`config.mk`:
```
export PLATFORM = asap7
export DESIGN_NAME = baud_gen
export DESIGN_NICKNAME = d
export VERILOG_FILES = /design/src/rtl/baud_gen.sv
export SDC_FILE = /design/constraint.sdc
export NUM_CORES = 1
export LEC_CHECK = 0
export BUFFER_PORTS_ARGS = -buffer_cell BUFx2_ASAP7_75t_R
export CAP_MARGIN = 10
export CORE_MARGIN = 1
export CORE_UTILIZATION = 31
export CORNER = TC
export CTS_CLUSTER_DIAMETER = 5
export CTS_CLUSTER_SIZE = 30
export DETAILED_ROUTE_END_ITERATION = 7
export SLEW_MARGIN = 20
export SYNTH_ARGS = -nofsm -noshare
export SYNTH_HDL_FRONTEND = slang
export SYNTH_SLANG_ARGS = --single-unit
```
`constraint.sdc`:
```
# times in ps, capacitances in fF
create_clock -name i_clk -period 560 [get_ports i_clk]
set_input_delay 56 -clock i_clk [delete_from_list [all_inputs] [get_ports i_clk]]
set_output_delay 56 -clock i_clk [all_outputs]
set_load 3 [all_outputs]
```
`src/rtl/baud_gen.sv`:
```
// UART timing generator: oversample, mid-bit and bit-boundary ticks with a glitch-free runtime divisor load.
// Optional BAUD_FRAC_EN adds a 1/16-cycle fractional divisor via i_frac.
module baud_gen #(
  parameter int CNT_W   = 16,
  parameter int OVS     = 16,
  parameter int OVS_W   = 4,
  parameter int DIV_RST = 27
) (
  input  logic             i_clk,
  input  logic             i_nrst,
  input  logic             i_srst,
  input  logic             i_en,
  input  logic [CNT_W-1:0] i_div,
  input  logic             i_div_ld,
`ifdef BAUD_FRAC_EN
  input  logic [3:0]       i_frac,
`endif
  output logic             o_ovs_tick,
  output logic             o_mid_tick,
  output logic             o_bit_tick,
  output logic [CNT_W-1:0] o_div,
  output logic             o_div_err
);

  localparam logic [OVS_W-1:0] PH_MID  = OVS_W'(OVS / 2 - 1);
  localparam logic [OVS_W-1:0] PH_LAST = OVS_W'(OVS - 1);

  logic [CNT_W-1:0] r_pre_cnt;
  logic [OVS_W-1:0] r_ph_cnt;
  logic [CNT_W-1:0] r_div_q;
  logic [CNT_W-1:0] r_div_sh;
  logic             r_ld_pend;
  logic             r_ovs_tick;
  logic             r_mid_tick;
  logic             r_bit_tick;
  logic             r_div_err;

  logic [CNT_W-1:0] w_period_m1;
  logic             w_wrap;
  logic             w_xfer;
  logic             w_ld_ok;

`ifdef BAUD_FRAC_EN
  logic [3:0] r_frac_acc;
  logic       r_extra;
  logic [4:0] w_acc_sum;

  always_comb begin
    w_acc_sum = {1'b0, r_frac_acc} + {1'b0, i_frac};
  end

  // A carry out of the accumulator stretches the following period by one clock.
  always_ff @(posedge i_clk or negedge i_nrst) begin
    if (!i_nrst) begin
      r_frac_acc <= '0;
      r_extra    <= 1'b0;
    end else if (i_srst) begin
      r_frac_acc <= '0;
      r_extra    <= 1'b0;
    end else if (w_wrap) begin
      r_frac_acc <= w_acc_sum[3:0];
      r_extra    <= w_acc_sum[4];
    end
  end

  always_comb begin
    w_period_m1 = r_div_q - CNT_W'(1) + CNT_W'(r_extra);
  end
`else
  always_comb begin
    w_period_m1 = r_div_q - CNT_W'(1);
  end
`endif

  // >= rather than == so a divisor shrunk while disabled cannot strand the count.
  always_comb begin
    w_wrap  = i_en && !i_srst && (r_pre_cnt >= w_period_m1);
    w_xfer  = r_ld_pend && (i_srst || w_wrap || !i_en);
    w_ld_ok = i_div_ld && (i_div != '0);
  end

  always_ff @(posedge i_clk or negedge i_nrst) begin
    if (!i_nrst) begin
      r_pre_cnt <= '0;
      r_ph_cnt  <= '0;
    end else if (i_srst) begin
      r_pre_cnt <= '0;
      r_ph_cnt  <= '0;
    end else if (w_wrap) begin
      r_pre_cnt <= '0;
      r_ph_cnt  <= (r_ph_cnt == PH_LAST) ? '0 : r_ph_cnt + OVS_W'(1);
    end else if (i_en) begin
      r_pre_cnt <= r_pre_cnt + CNT_W'(1);
    end
  end

  // The shadow captured this cycle is only seen by a later transfer.
  always_ff @(posedge i_clk or negedge i_nrst) begin
    if (!i_nrst) begin
      r_div_q   <= CNT_W'(DIV_RST);
      r_div_sh  <= CNT_W'(DIV_RST);
      r_ld_pend <= 1'b0;
    end else begin
      if (w_xfer) begin
        r_div_q <= r_div_sh;
      end
      if (w_ld_ok) begin
        r_div_sh  <= i_div;
        r_ld_pend <= 1'b1;
      end else if (w_xfer) begin
        r_ld_pend <= 1'b0;
      end
    end
  end

  always_ff @(posedge i_clk or negedge i_nrst) begin
    if (!i_nrst) begin
      r_ovs_tick <= 1'b0;
      r_mid_tick <= 1'b0;
      r_bit_tick <= 1'b0;
      r_div_err  <= 1'b0;
    end else begin
      r_ovs_tick <= w_wrap;
      r_mid_tick <= w_wrap && (r_ph_cnt == PH_MID);
      r_bit_tick <= w_wrap && (r_ph_cnt == PH_LAST);
      r_div_err  <= i_div_ld && (i_div == '0);
    end
  end

  assign o_ovs_tick = r_ovs_tick;
  assign o_mid_tick = r_mid_tick;
  assign o_bit_tick = r_bit_tick;
  assign o_div      = r_div_q;
  assign o_div_err  = r_div_err;

endmodule
```
Word level (Yosys, flattened, before mapping)
Cells that the tools add are included.
{"block": "totals", "regBits": 57, "in_bits": 21, "output_inout_bits": 20, "word_cells": 39}
{"block": "classes", "n_addsub": 3, "order_cmp": 1, "n_eq_ne": 2, "mux": 8, "n_reduce_logical": 16}
{"op": "$mux 16", "n": 3}
{"op": "$add 16x1->16 const B", "n": 1}
{"op": "$ge 16x16->1", "n": 1}
{"op": "$logic_not 16->1", "n": 1}
{"op": "$reduce_bool 16->1", "n": 1}
{"op": "$sub 16x1->16 const B", "n": 1}
{"op": "$mux 4", "n": 3}
{"op": "$logic_and 1x1->1", "n": 7}
{"op": "$add 4x1->4 const B", "n": 1}
{"op": "$eq 4x3->1 const B", "n": 1}
{"op": "$eq 4x4->1 const B", "n": 1}
{"op": "$reduce_bool 2->1", "n": 2}
{"op": "$reduce_bool 3->1", "n": 1}
{"op": "$logic_not 1->1", "n": 2}
{"op": "$logic_or 1x1->1", "n": 2}
{"op": "$mux 1", "n": 2}

Depth between registers and ports, before layout
Gate-level depths: netlist of the first run.
{"block": "depth", "word_depth": 8, "depth_mapped": 12, "depth_no_buf": 9}

Worst setup path before layout of the first run
No wires, ideal clock.
{"block": "synth_timing", "path_kind": "register to register", "from": "register r_div_q[3], in the netlist o_div[3]", "to": "register r_div_q[10], in the netlist o_div[10]", "setup_time_ps": 26.5, "t_arrival_ps": 452.5, "required_time_ps": 533.5, "slack_ps": 81.0, "path_stages_with_launch": 11, "n_path_buf": 1, "synth_period_minus_slack_ps": 479.0, "path_cell_list": "DFFASRHQNx1 AND5x2 AND3x1 XNOR2x2 OA221x2 OA211x2 OA33x2 AOI221x1 OAI21x1 BUFx6f AOI21x1"}
{"block": "synth_via", "elab_chain_cells": 6}
{"item": "start, declared", "line_no": "30", "source": "logic [CNT_W-1:0] r_div_q;"}
{"item": "start signal, assigned", "line_no": "100", "source": "r_div_q <= CNT_W'(DIV_RST);"}
{"item": "start signal, assigned", "line_no": "105", "source": "r_div_q <= r_div_sh;"}
{"item": "$sub 16x1->16", "line_no": "71", "source": "w_period_m1 = r_div_q - CNT_W'(1);"}
{"item": "$ge 16x16->1", "line_no": "77", "source": "w_wrap = i_en && !i_srst && (r_pre_cnt >= w_period_m1);"}
{"item": "$logic_and 1x1->1", "line_no": "77"}
{"item": "$logic_or 1x1->1 (2 in a row)", "line_no": "78", "source": "w_xfer = r_ld_pend && (i_srst || w_wrap || !i_en);"}
{"item": "$logic_and 1x1->1", "line_no": "78"}
No other way between the ends.
A chain may end at the register's enable or synchronous reset.

Final worst setup path of the first run
{"block": "layout_timing", "from": "register r_div_q[2], in the netlist o_div[2]", "to": "register r_pre_cnt[7]"}
{"block": "layout_via", "elab_chain_cells": 5, "word_cells_on_any_way": 6, "cone_classes": "1 x add/sub; 1 x order compare; 2 x mux; 2 x reduce/logical"}
{"item": "$sub 16x1->16 *", "line_no": "71"}
{"item": "$ge 16x16->1 *", "line_no": "77"}
{"item": "$logic_and 1x1->1 *", "line_no": "77"}
{"item": "$mux 16", "line_no": "89", "source": "end else if (w_wrap) begin"}
{"item": "$mux 16", "line_no": "86", "source": "end else if (i_srst) begin"}
{"item": "end signal, assigned", "line_no": "93", "source": "r_pre_cnt <= r_pre_cnt + CNT_W'(1);"}
{"item": "end, declared", "line_no": "28", "source": "logic [CNT_W-1:0] r_pre_cnt;"}
Every way passes the cells marked *; elsewhere a longest branch is shown, timed or not.

==> flow_metrics.env, run 1 <==
export IMPL_status="complete, no violations"
export IMPL_port_buffers=40
export IMPL_r2r_start="o_div[2]"
export IMPL_cts_root_buf="BUFx4"
export IMPL_wl_per_cell_um=1.74
export IMPL_critical_path_class="register to register"
export IMPL_ant_nets=0
export IMPL_ctsHoldBuffers=0
export IMPL_cts_setup_buffers=0
export IMPL_pwr_density_cell_mw_per_mm2=4940
export IMPL_crit_path_top_delay_cell="DFFASRHQNx1"
export IMPL_critPathLaunchType="register"
export IMPL_setup_viol=0
export IMPL_min_period_ps=484
export IMPL_syn_area_per_cell_um2=0.149
export IMPL_finish_net_count=443
export IMPL_synth_distinct_cells=39
export IMPL_drt_iter0_drc=65
export IMPL_hold_path_class="primary input to async pin"
export IMPL_vias=3359
export IMPL_cp_data_arrival_time_ps=526
export IMPL_period_share=0.864
export IMPL_endpoint_kind="register"
export IMPL_die_area_um2=215
export IMPL_crit_top_cell="AND4x1"
export IMPL_route_m3_wl_um=452
export IMPL_wl_m4_um=56
export IMPL_critical_path_startpoint="o_div[2]"
export IMPL_clock_sinks=57
export IMPL_synth_warnings=1
export IMPL_critPathMaxStageDelay_ps=86
export IMPL_netlist_area_um2=49.7
export IMPL_cts_buffer_depth=2
export IMPL_m2_length_um=366
export IMPL_grt_overflow=0
export IMPL_synth_top_area_cell="DFFASRHQNx1"
export IMPL_synthToLayoutAreaGrowth_pct=17.1
export IMPL_cp_max_fo=16
export IMPL_required_ps=602
export IMPL_antenna_cells=0
export IMPL_grt_first_pass_wirelength_um=1490
export IMPL_maxSlewViolCount=0
export IMPL_clock_skew_ps=3.45
export IMPL_path_cells="AND5x2 > AND4x1 > OR3x1 > AO21x1 > AO221x1 > OA31x2 > AOI221x1 > BUFx3 > NAND2x2 > AND4x1"
export IMPL_htree_levels=3
export IMPL_worst_slack_ps=76.4
export IMPL_pre_cts_ws_ps=80.8
export IMPL_maxCapViolations=0
export IMPL_routed_wl_um=903
export IMPL_coreArea_um2=157
export IMPL_tritoncts="built"
export IMPL_cts_made_buffers=9
export IMPL_dieWidth_um=14.7
export IMPL_placementRows=46
export IMPL_globalplace_congestion=0.547
export IMPL_track_usage=0.0539
export IMPL_die_y_um=14.7
export IMPL_grt_pass1_vias=3163
export IMPL_grt_max_degree=30
export IMPL_relSlewSlack=0.453
export IMPL_drtPass1Iterations=4
export IMPL_hpwl_um=686
export IMPL_tns_ps=0
export IMPL_ir_drop_mv=1.09
export IMPL_syn_inst=334
export IMPL_rsz0062_at_grt="false"
export IMPL_yosys_most_used_dff="DFFASRHQNx1"
export IMPL_hold_violations=0
export IMPL_start_util=0.317
export IMPL_worstMarginPinSlew_ps=175
export IMPL_ys_top_cells_by_area="DFFASRHQNx1 (43%), AO21x1 (4.9%), NOR2x1 (4.9%)"
export IMPL_ioPinCount=41
export IMPL_cts_resized=0
export IMPL_ys_seq_area_frac=0.434
export IMPL_cts_clk_slew_worst_paths_ps=21
export IMPL_ys_seq_elements=57
export IMPL_p_leak_nw=37.5
export IMPL_max_freq_mhz=2070
export IMPL_drc=0
export IMPL_clk_latency_ps=61
export IMPL_synth_top_area_share=0.434
export IMPL_ys_async_sr_fraction=1.00
export IMPL_final_cell_mix="DFFASRHQNx1 (57), TIEHIx1 (57), BUFx2 (40)"
export IMPL_drive_above_1_share=0.304
export IMPL_avgViaCountPerCell=6.47
==> where the power goes <==
part,total (W),switching [W],internal (W)
clock,0.000110,0.0000454,0.0000645
sequential,0.000111,0.0000148,0.0000962
combinational,0.0000668,0.0000351,0.0000317
==> synthesized netlist by cell type, drive strengths merged (6+ instances only) <==
library cell / instances
OR4: 6
AO21: 28
NOR2: 28
BUF: 22
AOI21: 20
OAI21: 7
OR3: 12
XNOR2: 15
AND2: 12
AND3: 20
DFFASRHQN: 57
OA211: 18
AND4: 12
NAND2: 7
XOR2: 7
INV: 31
==> registers in the layout, indices dropped and copies added, names as in the netlist <==
signal,count
o_bit_tick,1
o_div,16
o_div_err,1
o_mid_tick,1
o_ovs_tick,1
r_div_sh,16
r_ld_pend,1
r_ph_cnt,4
r_pre_cnt,16
==> final timing paths <==
kind	slack, ps	cells past startpoint	to
worst max-delay path	76	10	r_pre_cnt[7]
worst min-delay path	11	1	o_div_err
worst max register to register	76	10	r_pre_cnt[7]
worst min register to register	58	1	r_ph_cnt[1]
max in group asynchronous	440	2	r_ph_cnt[3]
min in group i_clk	15	2	r_div_sh[7]
==> worst max-delay path, delay by kind of cell, from the launching register on <==
family | cells | cell delay [ps]
buf+inv | 1 | 38
flops | 1 | 86
compound gates | 4 | 110
simple gates | 5 | 225
==> cells by family (layout without fill, tap and decap cells) <==
family | after synthesis | after routing | synth area share
buf+inv | 53 | 90 | 0.0651
flops | 57 | 57 | 0.434
other cells | 1 | 57 | 0.000880
simple gates | 106 | 106 | 0.203
xor+xnor | 22 | 22 | 0.0709
compound gates | 95 | 95 | 0.226
==> area by class of cell <==
type / count / area (um^2)
tie: 57 / 2.49
inverter: 31 / 1.36
timing repair buffer: 43 / 3.18
fill: 766 / 98.7
clock buffer: 14 / 1.88
clock inverter: 2 / 0.175
tap: 92 / 2.68
multi-input combinational: 223 / 24.8
sequential: 57 / 21.6
==> routing by layer <==
metal  track usage  share of wire  vias up
M5          0.0204          0.030        0
M7               0              0        -
M3           0.108           0.50      123
M6               0              0        0
M4          0.0173          0.062       34
M2           0.117           0.41     1909
M1               -              -     1293
==> through the flow <==
step / std cells / total power, W / hold slack, ps / area, um^2 / utilization
after global placement: 503 / 0.000180 / 57.4 / 56.2 / 0.358
after global routing: 519 / 0.000299 / 10.4 / 58.2 / 0.371
final: 519 / 0.000288 / 11.1 / 58.2 / 0.371
after CTS: 519 / 0.000290 / 12.6 / 58.2 / 0.371
after detailed placement: 503 / 0.000181 / 57.7 / 56.2 / 0.358
after floorplan: 390 / 0.000167 / 29.3 / 52.2 / -
Note: power is estimated with default switching activity, not from simulation.
==> run 2: changes to the inputs <==
--- a/config.mk
+++ b/config.mk
@@ -13,6 +13,7 @@
 export CTS_CLUSTER_DIAMETER = 5
 export CTS_CLUSTER_SIZE = 30
 export DETAILED_ROUTE_END_ITERATION = 7
+export REMOVE_ABC_BUFFERS = 1
 export SLEW_MARGIN = 20
 export SYNTH_ARGS = -nofsm -noshare
 export SYNTH_HDL_FRONTEND = slang
==> flow_metrics.env, run 2 (synthesis results as in run 1) <==
export IMPL_die_y_um=14.7
export IMPL_setup_viol=0
export IMPL_clock_skew_ps=3.83
export IMPL_clk_latency_ps=62
export IMPL_max_freq_mhz=2070
export IMPL_route_m3_wl_um=421
export IMPL_cp_data_arrival_time_ps=524
export IMPL_tritoncts="built"
export IMPL_clock_sinks=57
export IMPL_pre_cts_ws_ps=76.2
export IMPL_htree_levels=3
export IMPL_maxCapViolations=0
export IMPL_cts_clk_slew_worst_paths_ps=20
export IMPL_track_usage=0.0544
export IMPL_avgViaCountPerCell=6.40
export IMPL_start_util=0.317
export IMPL_hold_violations=0
export IMPL_routed_wl_um=896
export IMPL_ioPinCount=41
export IMPL_globalplace_congestion=0.547
export IMPL_critical_path_class="register to register"
export IMPL_drtPass1Iterations=2
export IMPL_design_area_um2=57.9
export IMPL_drive_above_1_share=0.304
export IMPL_required_ps=602
export IMPL_period_share=0.861
export IMPL_ctsHoldBuffers=0
export IMPL_final_cell_mix="DFFASRHQNx1 (57), TIEHIx1 (57), BUFx2 (41)"
export IMPL_antenna_cells=0
export IMPL_rsz0062_at_grt="false"
export IMPL_maxSlewViolCount=0
export IMPL_vias=3321
export IMPL_worstMarginPinSlew_ps=169
export IMPL_placementRows=46
export IMPL_die_area_um2=215
export IMPL_worst_slack_ps=77.9
export IMPL_cts_root_buf="BUFx4"
export IMPL_cts_resized=0
export IMPL_relSlewSlack=0.473
export IMPL_wl_per_cell_um=1.73
export IMPL_pwr_density_cell_mw_per_mm2=4670
export IMPL_cts_setup_buffers=0
export IMPL_status="complete, no violations"
export IMPL_p_leak_nw=37.0
export IMPL_min_period_ps=482
export IMPL_holdWs_ps=7.98
export IMPL_grt_pass1_vias=3113
export IMPL_ir_drop_mv=0.974
export IMPL_hpwl_um=672
export IMPL_cts_buffer_depth=2
export IMPL_synthToLayoutAreaGrowth_pct=16.4
export IMPL_wl_m4_um=53
export IMPL_coreArea_um2=157
export IMPL_grt_overflow=0
export IMPL_finish_net_count=444
export IMPL_dpl_instance_area_um2=56.2
export IMPL_critPathLaunchType="register"
export IMPL_m2_length_um=390
export IMPL_drc=0
export IMPL_cts_made_buffers=9
export IMPL_port_buffers=40
export IMPL_drt_iter0_drc=98
export IMPL_final_cells=519
export IMPL_grt_max_degree=34
export IMPL_dp_cells=504
export IMPL_dieWidth_um=14.7
export IMPL_hold_path_class="primary input to async pin"
export IMPL_grt_first_pass_wirelength_um=1500
export IMPL_endpoint_kind="register"
export IMPL_ant_nets=0
export IMPL_power_w=0.000271
export IMPL_cp_max_fo=16
## run 2: cell types whose count changed in the layout (fill, tap and decap cells not counted)
cell,before,now
BUFx8,2,3
BUFx3,3,4
BUFx10,3,0
INVx3,0,2
BUFx2,40,41
INVx4,2,0
## run 2: stage by stage
stage	TNS [ps]	util
final	0	0.369
after CTS	0	0.369
after global placement	0	0.358
after detailed placement	0	0.358
after floorplan	-313	-
after global routing	0	0.369
## run 2: worst max-delay path, stage by stage (launching register included)
cell and delay [ps]:
DFFASRHQNx1 84, AND5x2 61, AND4x1 64, OR3x1 27, AO21x1 21, AO221x1 29
OA31x2 28, AOI221x1 31, BUFx3 40, NAND2x2 36, AND4x1 38
## run 2: worst paths after layout
path,slack [ps],start,depth (start not counted),end
max,78,o_div[2],10,r_pre_cnt[2]
max reg2reg,78,o_div[2],10,r_pre_cnt[2]
min in group i_clk,15,i_div[7],2,r_div_sh[7]
min reg2reg,58,r_ph_cnt[1],1,r_ph_cnt[1]
min,8,i_nrst,1,o_bit_tick
max in group asynchronous,413,i_nrst,2,r_div_sh[1]
## run 2: final cells by class
type | count | area, um^2
clock buffer | 13 | 1.52
sequential | 57 | 21.6
fill | 790 | 99.0
timing repair buffer | 44 | 3.27
tap | 92 | 2.68
inverter | 31 | 1.36
tie | 57 | 2.49
multi-input combinational | 223 | 24.8
clock inverter | 2 | 0.146
## run 2: where the power goes
| part | internal (W) | switching [W] |
|---|---|---|
| clock | 0.0000496 | 0.0000435 |
| sequential | 0.0000963 | 0.0000146 |
| combinational | 0.0000318 | 0.0000348 |
| total | 0.000178 | 0.0000929 |
## run 2: per-layer routing
metal / GRT usage / up-vias / share of wire
M7: 0 / - / 0
M6: 0 / 0 / 0
M5: 0.0215 / 0 / 0.033
M4: 0.0194 / 31 / 0.059
M3: 0.0986 / 121 / 0.47
M2: 0.129 / 1875 / 0.44
M1: - / 1294 / -
==> run 3: changes to the inputs <==
--- a/config.mk
+++ b/config.mk
@@ -13,6 +13,7 @@
 export CTS_CLUSTER_DIAMETER = 5
 export CTS_CLUSTER_SIZE = 30
 export DETAILED_ROUTE_END_ITERATION = 7
+export RECOVER_POWER = 25
 export REMOVE_ABC_BUFFERS = 1
 export SLEW_MARGIN = 20
 export SYNTH_ARGS = -nofsm -noshare
==> flow_metrics.env, run 3 (synthesis results as in run 1) <==
export IMPL_grt_overflow=0
export IMPL_hpwl_um=672
export IMPL_ioPinCount=41
export IMPL_clock_sinks=57
export IMPL_maxSlewViolCount=0
export IMPL_cts_clk_slew_worst_paths_ps=20
export IMPL_worstMarginPinSlew_ps=169
export IMPL_antenna_cells=0
export IMPL_globalplace_congestion=0.547
export IMPL_wl_per_cell_um=1.73
export IMPL_design_area_um2=57.9
export IMPL_rsz0062_at_grt="false"
export IMPL_tritoncts="built"
export IMPL_period_share=0.861
export IMPL_maxCapViolations=0
export IMPL_grt_first_pass_wirelength_um=1500
export IMPL_setup_viol=0
export IMPL_hold_path_class="primary input to async pin"
export IMPL_route_m3_wl_um=421
export IMPL_cp_max_fo=16
export IMPL_clock_skew_ps=3.83
export IMPL_status="complete, no violations"
export IMPL_critPathLaunchType="register"
export IMPL_final_cell_mix="DFFASRHQNx1 (57), TIEHIx1 (57), BUFx2 (42)"
export IMPL_fillers=788
export IMPL_synthToLayoutAreaGrowth_pct=16.4
export IMPL_coreArea_um2=157
export IMPL_m2_length_um=390
export IMPL_die_y_um=14.7
export IMPL_clk_latency_ps=62
export IMPL_grt_max_degree=34
export IMPL_relSlewSlack=0.473
export IMPL_cts_buffer_depth=2
export IMPL_drtPass1Iterations=2
export IMPL_max_freq_mhz=2070
export IMPL_min_period_ps=482
export IMPL_wl_m4_um=53
export IMPL_regArea_um2=21.6
export IMPL_ir_drop_mv=0.974
export IMPL_power_w=0.000271
export IMPL_critical_path_class="register to register"
export IMPL_grt_pass1_vias=3113
export IMPL_required_ps=602
export IMPL_ant_nets=0
export IMPL_path_cells="AND5x2 > AND4x1 > OR3x1 > AO21x1 > AO221x1 > OA31x2 > AOI221x1 > BUFx3 > NAND2x2 > AND4x1"
export IMPL_track_usage=0.0544
export IMPL_critPathMaxStageDelay_ps=84
export IMPL_finish_net_count=444
export IMPL_placementRows=46
export IMPL_dpl_instance_area_um2=56.2
export IMPL_drive_above_1_share=0.304
export IMPL_dieWidth_um=14.7
export IMPL_multi_input_area_um2=24.8
export IMPL_ff2ff_setup_slack_ps=78
export IMPL_die_area_um2=215
export IMPL_cts_setup_buffers=0
export IMPL_ctsHoldBuffers=0
export IMPL_htree_levels=3
export IMPL_reg2reg_depth=10
export IMPL_endpoint_kind="register"
export IMPL_p_leak_nw=37.0
export IMPL_cp_data_arrival_time_ps=524
export IMPL_pwr_density_cell_mw_per_mm2=4670
export IMPL_drc=0
export IMPL_cts_made_buffers=9
export IMPL_start_util=0.317
export IMPL_vias=3321
export IMPL_cts_resized=0
export IMPL_hold_violations=0
export IMPL_crit_top_cell="AND4x1"
export IMPL_avgViaCountPerCell=6.40
export IMPL_crit_path_top_delay_cell="DFFASRHQNx1"
export IMPL_port_buffers=40
export IMPL_cts_root_buf="BUFx4"
export IMPL_routed_wl_um=896
export IMPL_drt_iter0_drc=98
## run 3: changes by cell type in the layout (fill, tap and decap cells not counted)
cell and delta:
BUFx2 +1, BUFx3 -1
## run 3: metrics by stage
| step | setup WS, ps | utilization | hold slack (ps) | TNS (ps) | cells |
|---|---|---|---|---|---|
| final | 77.9 | 0.369 | 7.89 | 0 | 519 |
| after global routing | 60.4 | 0.369 | 6.46 | 0 | 519 |
| after CTS | 77.9 | 0.369 | 8.41 | 0 | 519 |
| after detailed placement | 76.2 | 0.358 | 58.6 | 0 | 504 |
| after global placement | 85.9 | 0.358 | 57.6 | 0 | 504 |
| after floorplan | -19.6 | - | 29.3 | -313 | 368 |
## run 3: path summary, 6_finish.rpt
kind                           endpoint         from
max in group asynchronous   r_div_sh[1]       i_nrst
min reg2reg                 r_ph_cnt[1]  r_ph_cnt[1]
min                          o_bit_tick       i_nrst
min in group i_clk          r_div_sh[7]     i_div[7]
max reg2reg                r_pre_cnt[2]     o_div[2]
max                        r_pre_cnt[2]     o_div[2]
## run 3: metal layers
metal	up-vias	global-route usage	share of wire
M6	0	0	0
M7	-	0	0
M2	1875	0.129	0.44
M5	0	0.0215	0.033
M4	31	0.0194	0.059
M3	121	0.0986	0.47
M1	1294	-	-
## run 3: cell type report
type / count / area share
Multi-Input combinational cell: 223 / 0.429
Sequential cell: 57 / 0.373
Timing Repair Buffer: 44 / 0.0562
Tap cell: 92 / 0.0463
Tie cell: 57 / 0.0431
Clock buffer: 13 / 0.0262
Inverter: 31 / 0.0234
Clock inverter: 2 / 0.00252
## run 3: worst max-delay path: cells and delay by family (launching register included)
family / cells / cell delay [ps]
AO/OA/AOI/OAI: 4 / 110
AND/OR/NAND/NOR: 5 / 226
buffers and inverters: 1 / 40
flip-flops: 1 / 84
## run 3: where the power goes
group	total, W	switching, W	internal (W)
Sequential	0.000111	0.0000146	0.0000963
Clock	0.0000931	0.0000435	0.0000496
Combinational	0.0000666	0.0000348	0.0000317
Total	0.000271	0.0000929	0.000178
